### src/rtl/raster_engine.sv
// raster_engine: draws FILL / POINT / RECT / LINE primitives into a
// framebuffer through a write port with ready backpressure. One candidate
// pixel is visited per cycle. Pixels outside the framebuffer are skipped
// without waiting for the framebuffer.

package common;
    typedef enum logic [1:0] {
        RASTER_CMD_FILL  = 2'd0,
        RASTER_CMD_POINT = 2'd1,
        RASTER_CMD_LINE  = 2'd2,
        RASTER_CMD_RECT  = 2'd3
    } raster_command_t;
endpackage

module raster_engine #(
    parameter int FB_WIDTH  = 160,
    parameter int FB_HEIGHT = 120,
    parameter int ADDR_W    = 15
) (
    input  logic                    clk,
    input  logic                    rst_n,
    input  common::raster_command_t gpu_command,
    input  logic [7:0]              gpu_x0,
    input  logic [7:0]              gpu_y0,
    input  logic [7:0]              gpu_x1,
    input  logic [7:0]              gpu_y1,
    input  logic [2:0]              gpu_colour,
    input  logic                    gpu_execute_request,
    output logic                    gpu_busy,
    output logic [ADDR_W-1:0]       fb_addr,
    output logic [2:0]              fb_data,
    output logic                    fb_write,
    input  logic                    fb_ready
);

    typedef enum logic [1:0] {ST_IDLE, ST_SCAN, ST_LINE} state_t;

    localparam logic [8:0]        X_LIMIT    = 9'(FB_WIDTH);
    localparam logic [8:0]        Y_LIMIT    = 9'(FB_HEIGHT);
    localparam logic [8:0]        X_LAST     = 9'(FB_WIDTH - 1);
    localparam logic [8:0]        Y_LAST     = 9'(FB_HEIGHT - 1);
    localparam logic [ADDR_W-1:0] ROW_STRIDE = ADDR_W'(FB_WIDTH);

    // Absolute difference of two unsigned 8-bit coordinates.
    function automatic logic [7:0] abs_diff(input logic [7:0] a, input logic [7:0] b);
        return (a >= b) ? (a - b) : (b - a);
    endfunction

    state_t r_state;
    state_t w_state_next;

    // Iterators are 9 bits so stepping past 255 never wraps back on screen.
    logic [8:0]         r_x;
    logic [8:0]         r_y;
    logic [8:0]         r_xmin;
    logic [8:0]         r_xmax;
    logic [8:0]         r_ymax;
    logic [8:0]         r_x1;
    logic [8:0]         r_y1;
    logic               r_sx_neg;
    logic               r_sy_neg;
    logic signed [11:0] r_dx;
    logic signed [11:0] r_dy;
    logic signed [11:0] r_err;
    logic [2:0]         r_colour;

    logic               w_accept;
    logic               w_is_line;
    logic               w_in_range;
    logic               w_advance;
    logic               w_scan_last;
    logic               w_line_last;
    logic               w_last;
    logic [8:0]         w_start_xmin;
    logic [8:0]         w_start_xmax;
    logic [8:0]         w_start_ymin;
    logic [8:0]         w_start_ymax;
    logic [7:0]         w_abs_dx;
    logic [7:0]         w_abs_dy;
    logic signed [11:0] w_e2;
    logic               w_step_x;
    logic               w_step_y;
    logic signed [11:0] w_err_next;

    assign w_accept    = (r_state == ST_IDLE) && gpu_execute_request;
    assign w_is_line   = (gpu_command == common::RASTER_CMD_LINE);
    assign w_in_range  = (r_x < X_LIMIT) && (r_y < Y_LIMIT);
    // Clipped pixels move on without waiting for the framebuffer.
    assign w_advance   = (r_state != ST_IDLE) && (!w_in_range || fb_ready);
    assign w_scan_last = (r_x == r_xmax) && (r_y == r_ymax);
    assign w_line_last = (r_x == r_x1) && (r_y == r_y1);
    assign w_last      = (r_state == ST_LINE) ? w_line_last : w_scan_last;

    assign w_abs_dx    = abs_diff(gpu_x0, gpu_x1);
    assign w_abs_dy    = abs_diff(gpu_y0, gpu_y1);

    assign gpu_busy    = (r_state != ST_IDLE);
    assign fb_write    = gpu_busy && w_in_range;
    assign fb_data     = r_colour;
    assign fb_addr     = ADDR_W'(r_y) * ROW_STRIDE + ADDR_W'(r_x);

    // Scan bounds for the command being accepted.
    always_comb begin
        w_start_xmin = {1'b0, gpu_x0};
        w_start_xmax = {1'b0, gpu_x0};
        w_start_ymin = {1'b0, gpu_y0};
        w_start_ymax = {1'b0, gpu_y0};
        case (gpu_command)
            common::RASTER_CMD_FILL: begin
                w_start_xmin = 9'd0;
                w_start_xmax = X_LAST;
                w_start_ymin = 9'd0;
                w_start_ymax = Y_LAST;
            end
            common::RASTER_CMD_RECT: begin
                w_start_xmin = {1'b0, (gpu_x0 <= gpu_x1) ? gpu_x0 : gpu_x1};
                w_start_xmax = {1'b0, (gpu_x0 <= gpu_x1) ? gpu_x1 : gpu_x0};
                w_start_ymin = {1'b0, (gpu_y0 <= gpu_y1) ? gpu_y0 : gpu_y1};
                w_start_ymax = {1'b0, (gpu_y0 <= gpu_y1) ? gpu_y1 : gpu_y0};
            end
            default: begin
                w_start_xmin = {1'b0, gpu_x0};
                w_start_xmax = {1'b0, gpu_x0};
                w_start_ymin = {1'b0, gpu_y0};
                w_start_ymax = {1'b0, gpu_y0};
            end
        endcase
    end

    // Bresenham step decision; r_dy holds -|dy| so both tests are plain compares.
    always_comb begin
        w_e2       = r_err <<< 1;
        w_step_x   = (w_e2 >= r_dy);
        w_step_y   = (w_e2 <= r_dx);
        w_err_next = r_err;
        if (w_step_x) begin
            w_err_next = w_err_next + r_dy;
        end
        if (w_step_y) begin
            w_err_next = w_err_next + r_dx;
        end
    end

    // State register; reset wins over a simultaneous request.
    always_ff @(posedge clk) begin
        if (!rst_n) begin
            r_state <= ST_IDLE;
        end else begin
            r_state <= w_state_next;
        end
    end

    // Next-state: leave a drawing state once the final pixel is done.
    always_comb begin
        w_state_next = r_state;
        case (r_state)
            ST_IDLE: begin
                if (w_accept) begin
                    w_state_next = w_is_line ? ST_LINE : ST_SCAN;
                end
            end
            ST_SCAN: begin
                if (w_advance && w_scan_last) begin
                    w_state_next = ST_IDLE;
                end
            end
            ST_LINE: begin
                if (w_advance && w_line_last) begin
                    w_state_next = ST_IDLE;
                end
            end
            default: w_state_next = ST_IDLE;
        endcase
    end

    // Command latch at accept, then iterator stepping while drawing.
    always_ff @(posedge clk) begin
        if (!rst_n) begin
            r_x      <= 9'd0;
            r_y      <= 9'd0;
            r_xmin   <= 9'd0;
            r_xmax   <= 9'd0;
            r_ymax   <= 9'd0;
            r_x1     <= 9'd0;
            r_y1     <= 9'd0;
            r_sx_neg <= 1'b0;
            r_sy_neg <= 1'b0;
            r_dx     <= 12'sd0;
            r_dy     <= 12'sd0;
            r_err    <= 12'sd0;
            r_colour <= 3'd0;
        end else if (w_accept) begin
            r_colour <= gpu_colour;
            r_xmin   <= w_start_xmin;
            r_xmax   <= w_start_xmax;
            r_ymax   <= w_start_ymax;
            r_x1     <= {1'b0, gpu_x1};
            r_y1     <= {1'b0, gpu_y1};
            r_sx_neg <= (gpu_x1 < gpu_x0);
            r_sy_neg <= (gpu_y1 < gpu_y0);
            r_dx     <= $signed({4'b0000, w_abs_dx});
            r_dy     <= -$signed({4'b0000, w_abs_dy});
            r_err    <= $signed({4'b0000, w_abs_dx}) - $signed({4'b0000, w_abs_dy});
            r_x      <= w_is_line ? {1'b0, gpu_x0} : w_start_xmin;
            r_y      <= w_is_line ? {1'b0, gpu_y0} : w_start_ymin;
        end else if (w_advance && !w_last) begin
            if (r_state == ST_LINE) begin
                if (w_step_x) begin
                    r_x <= r_sx_neg ? (r_x - 9'd1) : (r_x + 9'd1);
                end
                if (w_step_y) begin
                    r_y <= r_sy_neg ? (r_y - 9'd1) : (r_y + 9'd1);
                end
                r_err <= w_err_next;
            end else begin
                if (r_x == r_xmax) begin
                    r_x <= r_xmin;
                    r_y <= r_y + 9'd1;
                end else begin
                    r_x <= r_x + 9'd1;
                end
            end
        end
    end

endmodule

### config.mk
export PLATFORM = ihp-sg13g2
export DESIGN_NAME = raster_engine
export DESIGN_NICKNAME = d
export VERILOG_FILES = /design/src/rtl/raster_engine.sv
export SDC_FILE = /design/constraint.sdc
export NUM_CORES = 1
export LEC_CHECK = 0
export BUFFER_PORTS_ARGS = -buffer_cell sg13g2_buf_4
export CAP_MARGIN = 10
export CORE_MARGIN = 30
export CORE_UTILIZATION = 41
export DETAILED_ROUTE_END_ITERATION = 16
export PLACE_DENSITY = 0.55
export SLEW_MARGIN = 40
export SYNTH_ARGS = -nofsm -noshare
export SYNTH_HDL_FRONTEND = slang
export SYNTH_SLANG_ARGS = --single-unit
### constraint.sdc
create_clock -name clk -period 5.9 [get_ports clk]
set_input_delay 0.885 -clock clk [delete_from_list [all_inputs] [get_ports clk]]
set_output_delay 0.885 -clock clk [all_outputs]
set_load 0.005 [all_outputs]
# Yosys cells after proc, flatten, opt, wreduce, memory -nomap -nowiden
# Cells that the tools add are included.
# classes
n_reduce_logical,22
n_eq_ne,13
order_cmp,10
mux,35
add_sub_neg,13
mul,1
# ops
cell,n
$mux W9,14
$pmux W8 S2,4
$mux W12,5
$mux W8,6
$sub A8 B8 Y8,4
$add A9 B1 Y9 const B,2
$eq A9 B8 Y1,2
$eq A9 B9 Y1,2
$sub A9 B1 Y9 const B,2
$ge A8 B8 Y1,2
$le A8 B8 Y1,2
$lt A8 B8 Y1,2
$add A15 B9 Y15,1
$add A12 B12 Y12,1
$add A12 B9 Y12,1
$ge A12 B12 Y1,1
$le A12 B9 Y1,1
$neg A8 Y12,1
$mul A9 B3 Y10 const B,1
$logic_and A1 B1 Y1,9
$lt A9 B7 Y1 const B,1
$lt A9 B8 Y1 const B,1
$sub A8 B8 Y9,1
$mux W2,4
other kinds (14),24
# totals
output_inout_bits,20
wordCells,108
in_bits,41
ff_bits,100

# Depth between registers and ports, before layout
# Gate-level depths: netlist of run 1.
# depth
word_depth,8
mapped_depth,18
depth_no_buf,14

# Worst setup path after synthesis of run 1
# No wires, ideal clock.
# synth_timing
kind,input-to-reg
from,input gpu_x1[0]
to,register r_err[7]
cell_stages,16
setup_ps,125
slack_ps,2839
required_time_ps,5775
arrival_time_ps,2937
path_buffers,2
path_cell_list,buf_4 > nor2b_2 > a221oi_1 > o21ai_1 > a21o_1 > buf_4 > a221oi_1 > mux2_1 > a221oi_1 > a221oi_1 > o21ai_1 > o21ai_1 > nand2b_1 > mux2_1 > a21o_1 > a21oi_2
# synth_via
elab_chain_len,4
word_cells_on_any_way,6
classes_between,add/sub (3); order compare (1); mux (2)
# synth_rtl
item,line,source
from (decl),25,"input logic [7:0] gpu_x1,"
$sub A8 B8 Y8 or $ge A8 B8 Y1 (tied branches),46,return (a >= b) ? (a - b) : (b - a);
$mux W8 (*),46,
$sub A8 B8 Y9 (*),203,"r_err <= $signed({4'b0000, w_abs_dx}) - $signed({4'b0000, w_abs_dy});"
$mux W12 (*),192,end else if (w_accept) begin
to (signal assigned),203,
to (signal assigned),214,r_err <= w_err_next;
to (decl),64,logic signed [11:0] r_err;
# Every way passes the cells marked *; elsewhere a longest branch is shown, timed or not.
# A chain may end at the register's enable or synchronous reset.

# Worst setup path after layout of run 1
# layout_timing
from,register r_y[5]
to,output fb_addr[14]
# layout_via
elab_chain_len,2
# layout_rtl
item,line,source
from (decl),54,logic [8:0] r_y;
from (signal assigned),205,"r_y <= w_is_line ? {1'b0, gpu_y0} : w_start_ymin;"
from (signal assigned),212,r_y <= r_sy_neg ? (r_y - 9'd1) : (r_y + 9'd1);
from (signal assigned),218,r_y <= r_y + 9'd1;
$mul A9 B3 Y10,100,assign fb_addr = ADDR_W'(r_y) * ROW_STRIDE + ADDR_W'(r_x);
$add A15 B9 Y15,100,
to (decl),30,"output logic [ADDR_W-1:0] fb_addr,"
# Every way passes these cells.

==> results of run 1 <==
cell families after synthesis:
group,after synthesis,share of synthesized area [%]
flip-flops,93,26.8
AND/OR/NAND/NOR,572,28.9
multiplexers,13,1.39
buffers and inverters,219,9.21
AO/OA/AOI/OAI,392,23.7
XOR/XNOR,118,10.1
other,1,0.0426
worst max-delay path, delay by kind of cell, from the launching register on:
family	cells	cell delay, ps
buffers and inverters	3	480
AO/OA/AOI/OAI	8	980
AND/OR/NAND/NOR	4	630
flip-flops	1	250
XOR/XNOR	1	80
state kept, by name, summed over array words and instances, names as in the netlist:
| name | flops |
|---|---|
| r_err | 11 |
| r_dy | 9 |
| r_x | 9 |
| r_y | 9 |
| r_dx | 8 |
| r_x1 | 8 |
| r_xmax | 8 |
| r_xmin | 8 |
| r_y1 | 8 |
| r_ymax | 8 |
| fb_data | 3 |
| r_state | 2 |
| r_sx_neg | 1 |
| r_sy_neg | 1 |
per-stage QoR:
| step | instance area [sq um] | std cells | power (mW) | setup slack (ps) | utilization [%] |
|---|---|---|---|---|---|
| 3_3_place_gp | 18100 | 1509 | 1.81 | 2450 | 44.3 |
| 2_1_floorplan | 17700 | 1500 | 1.59 | 2840 | - |
| 3_5_place_dp | 18100 | 1509 | 1.81 | 2370 | 44.3 |
| 4_1_cts | 18800 | 1529 | 2.43 | 2250 | 46.2 |
| 6_report | 18800 | 1529 | 2.42 | 2280 | 46.2 |
| 5_1_grt | 18800 | 1529 | 2.56 | 1880 | 46.2 |
how the worst min path moves through the flow:
stage	startpoint	endpoint	slack, ps	cells after the start
floorplan	r_xmin[2]	r_xmin[2]	280	2
global placement	r_xmin[5]	r_xmin[5]	290	2
detailed placement	r_xmin[5]	r_xmin[5]	300	2
CTS	r_xmin[5]	r_xmin[5]	300	2
global route	r_xmin[2]	r_xmin[2]	320	2
finish	r_xmin[5]	r_xmin[5]	300	2
cell usage after synthesis (9+ instances only):
cell | number | share of area [%]
a21o_1 | 29 | 2.2
mux2_1 | 13 | 1.4
xor2_1 | 47 | 4.0
buf_1 | 117 | 5.0
or3_1 | 9 | 0.67
o21ai_1 | 151 | 8.0
nand3b_1 | 9 | 0.67
buf_4 | 10 | 0.85
nor4_1 | 15 | 0.96
a221oi_1 | 50 | 4.3
nor3_1 | 37 | 2.0
nand2_1 | 142 | 6.1
nand3_1 | 38 | 2.0
nor2b_1 | 34 | 1.8
inv_1 | 80 | 2.6
nand4_1 | 16 | 1.0
nor2_1 | 158 | 6.7
and3_1 | 11 | 0.82
or2_1 | 13 | 0.69
nand2b_1 | 51 | 2.7
a21oi_1 | 113 | 6.0
a22oi_1 | 47 | 3.0
and2_1 | 19 | 1.0
dfrbpq_1 | 93 | 27
buf_2 | 10 | 0.53
xnor2_1 | 71 | 6.1
cell type report:
type | instances | area, sq um | area share [%]
inverters | 80 | 435 | 2.31
tie cells | 93 | 675 | 3.58
clock buffers | 17 | 749 | 3.98
repair buffers | 148 | 1510 | 8.01
flip-flops and latches | 93 | 4560 | 24.2
clock inverters | 3 | 16.3 | 0.0867
multi-input cells | 1095 | 10900 | 57.8
power breakdown:
group / internal, mW / switching (mW) / total (mW)
sequential: 0.951 / 0.0675 / 1.02
combinational: 0.312 / 0.478 / 0.791
clock: 0.408 / 0.205 / 0.615
routing by layer:
metal   track usage (%)  share of wire [%]  vias to the layer above
Metal4            0.168                3.0                        6
Metal2             19.3                 50                     4622
Metal5                0              0.046                        -
Metal3             14.2                 47                      206
Metal1                -                  -                     5018
==> reports/results.txt, run 1 <==
Outcome = finished, violations left
Violated checks = max-fanout violations
Tapcells = 0
Wire length on Metal2 = 21700 um
CP Launch Point = r_y[5]
Synth unique cells = 38
DR vias = 9852
WL Metal4 = 1300 um
1st-iter DRT viols = 663
Final ANT Viol Nets = 0
Worst r2r src = r_x[7]
Routability cong. = 0.511
Port bufs = 60
Total iterations of the first detailed-routing run = 4
I/O Pins = 61
Slew @ Worst Pin = 522 ps
Mapped Cells = 1408
Deepest clock path buffer count = 2
Post-CTS sizing = 0
Max-cap violations = 0
Tmin final = 3620 ps
Initial antenna violation count = 0
Hold WS = 302 ps
Die area = 69600 sq um
Yosys warns = 1
Most frequent cells in the layout = nor2_1 (158), o21ai_1 (151), nand2_1 (142), a21oi_1 (113)
H-Tree Depth = 4
Largest net degree at the start of global routing = 17
Clock skew = 21.8 ps
Share of layout cells above drive strength 1 = 5.76%
Fillers = 2614
Cts bufs inserted = 17
Synthesized area = 17000 sq um
Nets@finish = 1569
Finish-stage setup viols = 0
Setup_tns = 0 ps
Crit path required time = 5020 ps
Area added between synthesis and finish = 10.6%
Slowest cell on crit path = dfrbpq_1
PD cells = 129 nW/um^2
Critical path destination = fb_addr[14]
Worst hold path type = flip-flop to flip-flop
# hold bufs at CTS = 0
CTS sink cnt = 93
Vias/cell = 6.44
CTS root buf = buf_8
Pleak = 1430 nW
Final hold viol count = 0
Setup Fix Bufs, Post-CTS = 0
Die outline width = 264 um
CP Launch Type = flip-flop
Tcrit/Tclk final = 61.3%
Total wire length = 43900 um
Antenna Cells = 0
Reg2Reg Depth = 15
Crit end category = output port
Commonest non-fill, non-tap cell in the layout = nor2_1
Vias in the first global route = 9728
Worst-path fanout max = 8
Clk Latency, worst-skew pair = 320 ps
Fmax = 276 MHz
Worst reg2reg setup slack = 2940 ps
GRT Residual Overflow = 0
Global-route usage over all layers = 8.29%
Max VDD drop = 3310 uV
Syn_area_per_cell = 12.1 sq um
Slew margin rel. = 79.2%
RSZ-0062 raised after global routing = false
Crit path DAT = 2730 ps
Primary FF master, synth = dfrbpq_1
Final Max Slew Viols = 0
Hpwl dp = 35900 um
Max-fanout violation count = 1
Routed length per instance = 28.7 um
FF-to-FF End = r_x[2]
Number of synthesized register bits = 93
Setup CP Type = flip-flop to output port
Initial Utilization = 41.8%
Seq/Total Area, Yosys = 26.8%
Die height = 264 um
DRC viols = 0
Metal3 wire len = 20800 um
FP Rows = 53
CORE AREA = 40800 sq um
Crit path top cell by count = a21o_1
Global-route wire length before repair = 66200 um
Crit-path cells = buf_1, inv_1, nor3_1, a221oi_1, o21ai_1, a21oi_1, or2_1, a221oi_1, a21o_1, xnor2_1, nor3_1, nor2b_1, o21ai_1, a21o_1, a21o_1, buf_4
CP max stage delay = 250 ps
Clock transition at path regs = 30 ps
TritonCTS clock tree = done
(Power assumes the default switching activity.)
==> inputs of run 2 (changes only) <==
--- a/config.mk
+++ b/config.mk
@@ -5,12 +5,13 @@
 export SDC_FILE = /design/constraint.sdc
 export NUM_CORES = 1
 export LEC_CHECK = 0
+export ABC_AREA = 1
 export BUFFER_PORTS_ARGS = -buffer_cell sg13g2_buf_4
 export CAP_MARGIN = 10
 export CORE_MARGIN = 30
 export CORE_UTILIZATION = 41
 export DETAILED_ROUTE_END_ITERATION = 16
-export PLACE_DENSITY = 0.55
+export PLACE_DENSITY = 0.58
 export SLEW_MARGIN = 40
 export SYNTH_ARGS = -nofsm -noshare
 export SYNTH_HDL_FRONTEND = slang
==> constraint.sdc (replaced) <==
create_clock -name clk -period 3.18 [get_ports clk]
set_input_delay 0.477 -clock clk [delete_from_list [all_inputs] [get_ports clk]]
set_output_delay 0.477 -clock clk [all_outputs]
set_load 0.005 [all_outputs]
==> reports/results.txt, run 2 <==
Register Area = 4560 sq um (unchanged)
Number of synthesized register bits = 93 (unchanged)
Most frequent cells in the layout = nand2_1 (195), o21ai_1 (177), inv_1 (146), nor2_1 (143), a21oi_1 (121)
Multi-input gate area = 8950 sq um (-18%)
DR vias = 8305 (-16%)
Outcome = finished, violations left
Vias/cell = 5.74 (-11%)
XOR/XNOR Fraction of Synth Area = 9.41% (-0.65 points)
Clk Latency, worst-skew pair = 310 ps (about the same)
Die area = 63000 sq um (-9.5%)
CP max stage delay = 210 ps (-40 ps)
Primary FF master, synth = dfrbpq_1
Clock skew = 9.49 ps (-12.3 ps)
Initial antenna violation count = 0 (unchanged)
Yosys warns = 1 (unchanged)
Biggest register = r_err
Tcrit/Tclk final = 81.7%
Top-count cell post-synth = nand2_1
Vias in the first global route = 8639 (-11%)
Final ANT Viol Nets = 0 (unchanged)
Global-route wire length before repair = 56600 um (-15%)
Die height = 251 um (-4.8%)
Area added between synthesis and finish = 15.1%
Violated checks = max-fanout violations
1st-iter DRT viols = 436 (-34%)
Seq/Total Area, Yosys = 30.5% (+3.7 points)
Post-synth top area cell = dfrbpq_1
Slowest cell on crit path = xnor2_1
Deepest clock path buffer count = 2 (unchanged)
Hpwl dp = 30400 um (-15%)
GRT Residual Overflow = 0 (unchanged)
Cts bufs inserted = 17 (unchanged)
RSZ-0062 raised after global routing = false
CP Launch Type = primary input
I/O Pins = 61 (unchanged)
Share of layout cells above drive strength 1 = 11.0% (+5.3 points)
Antenna Cells = 0 (unchanged)
CTS root buf = buf_8
# hold bufs at CTS = 0 (unchanged)
H-Tree Depth = 4 (unchanged)
Global-route usage over all layers = 7.84% (-0.45 points)
CP Launch Point = gpu_y0[4]
Finish-stage setup viols = 0 (unchanged)
Metal4 Use GR = 0.0831% (-0.085 points)
Largest net degree at the start of global routing = 17 (unchanged)
TritonCTS clock tree = done
Final Max Slew Viols = 0 (unchanged)
CTS sink cnt = 93 (unchanged)
Worst Hold Launch = fb_data[2]
Compound-Gate Fraction of Synth Area = 22.6% (-1.1 points)
Crit end category = flip-flop
Fmax = 385 MHz
Tmin final = 2600 ps
DRC viols = 0 (unchanged)
Max-fanout violation count = 1 (unchanged)
Routed length per instance = 25.3 um (-12%)
FP Rows = 50 (-5.7%)
Total wire length = 36600 um (-17%)
Busiest layer in global routing = Metal2
Slew @ Worst Pin = 399 ps (-122 ps)
Tapcells = 0 (unchanged)
Fillers = 2277 (-13%)
Die outline width = 251 um (-4.8%)
Port bufs = 60 (unchanged)
Mux share of post-synthesis cell area = 0% (-1.4 points)
Worst hold path type = flip-flop to flip-flop
Combinational family with the most area after synthesis = simple AND/OR/NAND/NOR gates
Synth unique cells = 33 (-13%)
Setup CP Type = primary input to flip-flop
Max-cap violations = 0 (unchanged)
Max reg flops = 11 (unchanged)
Metal3 Use GR = 13.7% (-0.50 points)
Setup Fix Bufs, Post-CTS = 0 (unchanged)
Area contributors post-synth = dfrbpq_1 (30%), o21ai_1 (11%), nand2_1 (9.5%), a21oi_1 (7.3%), nor2_1 (6.9%)
Mapped Cells = 1278 (-9.2%)
GR Util Metal2 = 18.0% (-1.3 points)
Max VDD drop = 5520 uV (+67%)
PD cells = 282 nW/um^2 (+120%)
Initial Utilization = 41.5% (-0.23 points)
Synth top area share = 30.5% (+3.7 points)
Total iterations of the first detailed-routing run = 4 (unchanged)
Crit path DAT = 2780 ps (+50 ps)
Routability cong. = 0.503 (-1.5%)
Pleak = 1240 nW (-13%)
Hold WS = 291 ps (-11.0 ps)
CORE AREA = 36000 sq um (-12%)
Crit path top cell by count = nand2_2
Worst-path fanout max = 7 (-1)
Slew margin rel. = 84.1% (+4.9 points)
Clock transition at path regs = 30 ps (about the same)
Setup_tns = 0 ps (unchanged)
Post-CTS sizing = 0 (unchanged)
Simple-gate share of the synthesized area = 27.8% (-1.0 points)
Syn_area_per_cell = 11.7 sq um (-3.2%)
Synthesized area = 15000 sq um (-12%)
Synth cell count leaders = nand2_1 (195), o21ai_1 (177), inv_1 (143), nor2_1 (143), a21oi_1 (121)
Crit path required time = 3360 ps (-1660 ps)
Worst r2r src = r_err[1]
Nets@finish = 1488 (-5.2%)
Commonest non-fill, non-tap cell in the layout = nand2_1
Final hold viol count = 0 (unchanged)
-- run 2: cell types whose count changed in the layout (fill, tap and decap cells not counted), moves of 17 or more --
cell / change
nor2_2: +21
nor3_1: -26
buf_1: -30
a21o_1: -23
inv_1: +63
nand2_2: +29
o21ai_1: +26
nand2_1: +53
nand2b_1: -27
and2_1: -17
a221oi_1: -37
-- run 2: worst max-delay path, delay by kind of cell --
family	cells	cell delay, ps
and+or+nand+nor	23	1390
xor gates and xnor gates	2	410
AOI/OAI and AO/OA	1	80
buffers and inverters	5	430
-- run 2: logic make-up after synthesis --
logic type,after synthesis
AOI/OAI and AO/OA,353
xor gates and xnor gates,97
buffers and inverters,226
DFF,93
other,1
and+or+nand+nor,508
-- run 2: layout make-up --
| class | instances | area share, % |
|---|---|---|
| sequential | 93 | 26.5 |
| tie | 93 | 3.92 |
| timing repair buffer | 120 | 7.64 |
| clock buffer | 17 | 4.35 |
| clock inverter | 3 | 0.0948 |
| inverter | 164 | 5.57 |
| multi-input combinational | 958 | 52.0 |
-- run 2: path summary, 6_finish.rpt --
path | end | slack, ps | depth (start not counted)
worst max-delay path | r_err[9] | 580 | 31
worst min-delay path | fb_data[2] | 290 | 2
worst max register to register | r_err[8] | 700 | 30
worst min register to register | fb_data[2] | 290 | 2
-- run 2: per-layer routing --
metal	wire length (um)	part of all wire, %	vias up
Metal1	-	-	4462
Metal2	18200	50	3728
Metal3	17500	48	111
Metal4	797	2.2	4
Metal5	57	0.16	-
-- run 2: per-stage QoR --
step	worst slack [ps]	power [mW]	utilization, %	cell area [sq um]	std cells
global placement	394	3.70	45.7	16500	1428
CTS	534	4.87	47.8	17200	1448
floorplan	876	3.15	-	15600	1370
global route	269	5.14	47.8	17200	1448
finish	583	4.85	47.8	17200	1448
detailed placement	354	3.71	45.7	16500	1428
-- run 2: power by group --
group          internal, mW  switching (mW)
Combinational         0.688            1.07
Clock                 0.756           0.389
Sequential             1.81           0.138
Total                  3.25            1.60
==> inputs of run 3 (changes only) <==
--- a/config.mk
+++ b/config.mk
@@ -11,7 +11,7 @@
 export CORE_MARGIN = 30
 export CORE_UTILIZATION = 41
 export DETAILED_ROUTE_END_ITERATION = 16
-export PLACE_DENSITY = 0.58
+export PLACE_DENSITY = 0.56
 export SLEW_MARGIN = 40
 export SYNTH_ARGS = -nofsm -noshare
 export SYNTH_HDL_FRONTEND = slang
==> constraint.sdc (replaced) <==
create_clock -name clk -period 2.59 [get_ports clk]
set_input_delay 0.3885 -clock clk [delete_from_list [all_inputs] [get_ports clk]]
set_output_delay 0.3885 -clock clk [all_outputs]
set_load 0.005 [all_outputs]
==> reports/results.txt, run 3 (synthesis gave the netlist of run 2 again) <==
Outcome = finished, violations left
Violated checks = max-fanout violations
PD cells = 344 nW/um^2 (+22%)
1st-iter DRT viols = 340 (-22%)
Final Max Slew Viols = 0 (unchanged)
DP Worst Slack = 37.3 ps (-317 ps)
FP Rows = 50 (unchanged)
Logic pwr share = 36.7% (+0.5 points)
Clk Latency, worst-skew pair = 300 ps (about the same)
Final Cell Area = 17500 sq um (+1.8%)
Crit path DAT = 2520 ps (-260 ps)
Global-route wire length before repair = 56700 um (+0.15%)
Worst hold path type = primary input to flip-flop
Reg power frac = 39.7% (-0.4 points)
Fmax = 429 MHz
Max-fanout violation count = 1 (unchanged)
# hold bufs at CTS = 0 (unchanged)
Die area = 63000 sq um (unchanged)
CORE AREA = 36000 sq um (unchanged)
Tapcells = 0 (unchanged)
Reg2Reg Depth = 26 (-13%)
Largest net degree at the start of global routing = 17 (unchanged)
Routed length per instance = 25.0 um (-0.84%)
Biggest register = r_err
DR vias = 8585 (+3.4%)
Deepest clock path buffer count = 2 (unchanged)
Crit end category = flip-flop
Int Pwr = 4.05 mW (+25%)
Global-route usage over all layers = 7.88% (+0.044 points)
Crit path top cell by count = nand2_1
Tmin final = 2330 ps
Worst r2r src = r_dy[3]
CP Launch Point = r_dy[3]
Tcrit/Tclk final = 90.0%
Antenna Cells = 0 (unchanged)
DRC viols = 0 (unchanged)
Nets@finish = 1522 (+2.3%)
Clock skew = 6.84 ps (-2.65 ps)
Worst Hold Launch = gpu_colour[0]
NetSw = 1.98 mW (+24%)
Share of layout cells above drive strength 1 = 12.0% (+0.96 points)
Commonest non-fill, non-tap cell in the layout = nand2_1
Slew margin rel. = 85.8% (+1.8 points)
Total wire length = 37100 um (+1.5%)
Final ANT Viol Nets = 0 (unchanged)
WP depth = 26 (-16%)
Clock transition at path regs = 30 ps (about the same)
Final hold viol count = 0 (unchanged)
CTS root buf = buf_8
Die outline width = 251 um (unchanged)
Area added between synthesis and finish = 17.2%
Vias/cell = 5.79 (+1.0%)
Worst-path fanout max = 7 (unchanged)
Pleak = 1220 nW (-1.3%)
Post-DP Area = 16600 sq um (+1.2%)
Port bufs = 60 (unchanged)
Total iterations of the first detailed-routing run = 4 (unchanged)
Vias in the first global route = 8730 (+1.1%)
Max reg flops = 11 (unchanged)
Finish-stage setup viols = 0 (unchanged)
Routability cong. = 0.510 (+1.4%)
Max VDD drop = 8840 uV (+60%)
Switch share = 32.8% (-0.093 points)
Hold Crit Depth = 3 (+1)
Die height = 251 um (unchanged)
Crit path required time = 2770 ps (-590 ps)
Initial Utilization = 41.5% (unchanged)
Slowest cell on crit path = dfrbpq_1
Setup CP Type = flip-flop to flip-flop
H-Tree Depth = 4 (unchanged)
Setup WS post-layout = 259 ps (-324 ps)
CP Launch Type = flip-flop
CTS sink cnt = 93 (unchanged)
CP max stage delay = 210 ps (about the same)
Cts bufs inserted = 17 (unchanged)
Max-cap violations = 0 (unchanged)
TritonCTS clock tree = done
Slew @ Worst Pin = 355 ps (-44.1 ps)
Most frequent cells in the layout = nand2_1 (190), o21ai_1 (177), inv_1 (145), nor2_1 (142), a21oi_1 (121)
Clk pwr share = 23.6% (about the same)
GRT Residual Overflow = 0 (unchanged)
Initial antenna violation count = 0 (unchanged)
Hpwl dp = 30600 um (+0.75%)
I/O Pins = 61 (unchanged)
WP buf/inv = 1 (-4)
Delay-heaviest family, CP = simple AND/OR/NAND/NOR gates
## run 3: cell count changes in the layout (fill, tap and decap cells not counted)
| cell | before | now |
|---|---|---|
| inv_1 | 146 | 145 |
| nor2_1 | 143 | 142 |
| buf_8 | 1 | 2 |
| buf_4 | 61 | 60 |
| inv_4 | 8 | 9 |
| buf_1 | 58 | 88 |
| nand2_2 | 29 | 34 |
| buf_2 | 1 | 5 |
| dfrbpq_2 | 0 | 7 |
| nor2_2 | 23 | 24 |
| dfrbpq_1 | 93 | 86 |
| nand2_1 | 195 | 190 |
## run 3: tightest hold or removal path, stage by stage
cell and delay (ps):
buf_4 60, inv_1 30, o21ai_1 60
## run 3: power by group through the flow
stage	clock network [mW]	logic [mW]	registers, mW
final	1.42	2.21	2.40
after global routing	1.50	2.47	2.42
after CTS	1.45	2.17	2.39
after detailed placement	0	2.16	2.41
after global placement	0	2.16	2.41
after floorplan	0	1.57	2.30
## run 3: layer usage
layer	part of all wire, %	global-route usage, %	vias up	wire [um]
Metal1	-	-	4546	-
Metal2	50	18.0	3899	18700
Metal3	48	13.9	138	17700
Metal4	1.8	0	2	670
Metal5	0.065	0	-	24
## run 3: repair_timing
item / in CTS / in global routing
setup buffers: 0 / 7
gates resized for setup: 0 / 18
endpoints found under the setup margin: 0 / 7
## run 3: path summary, 6_finish.rpt
check | end | slack (ps)
setup / recovery | r_err[8] | 260
hold / removal | fb_data[0] | 260
setup reg to reg | r_err[8] | 260
hold reg to reg | fb_data[0] | 300
## run 3: layout make-up
class	instances	area (sq um)
clock buffer	17	749
clock inverter	3	16.3
fill	2265	18500
inverter	164	965
multi-input combinational	958	8970
sequential	93	4570
tie	93	675
timing repair buffer	154	1580
## run 3: per-stage QoR
stage	utilization, %	hold WS, ps	instances	setup TNS, ps	total power, mW
after CTS	48.3	237	1475	0	6.02
after global placement	46.2	282	1455	0	4.57
after global routing	48.6	237	1482	-31.3	6.39
final	48.6	262	1482	0	6.03
after floorplan	-	268	1370	0	3.87
after detailed placement	46.2	293	1455	0	4.57
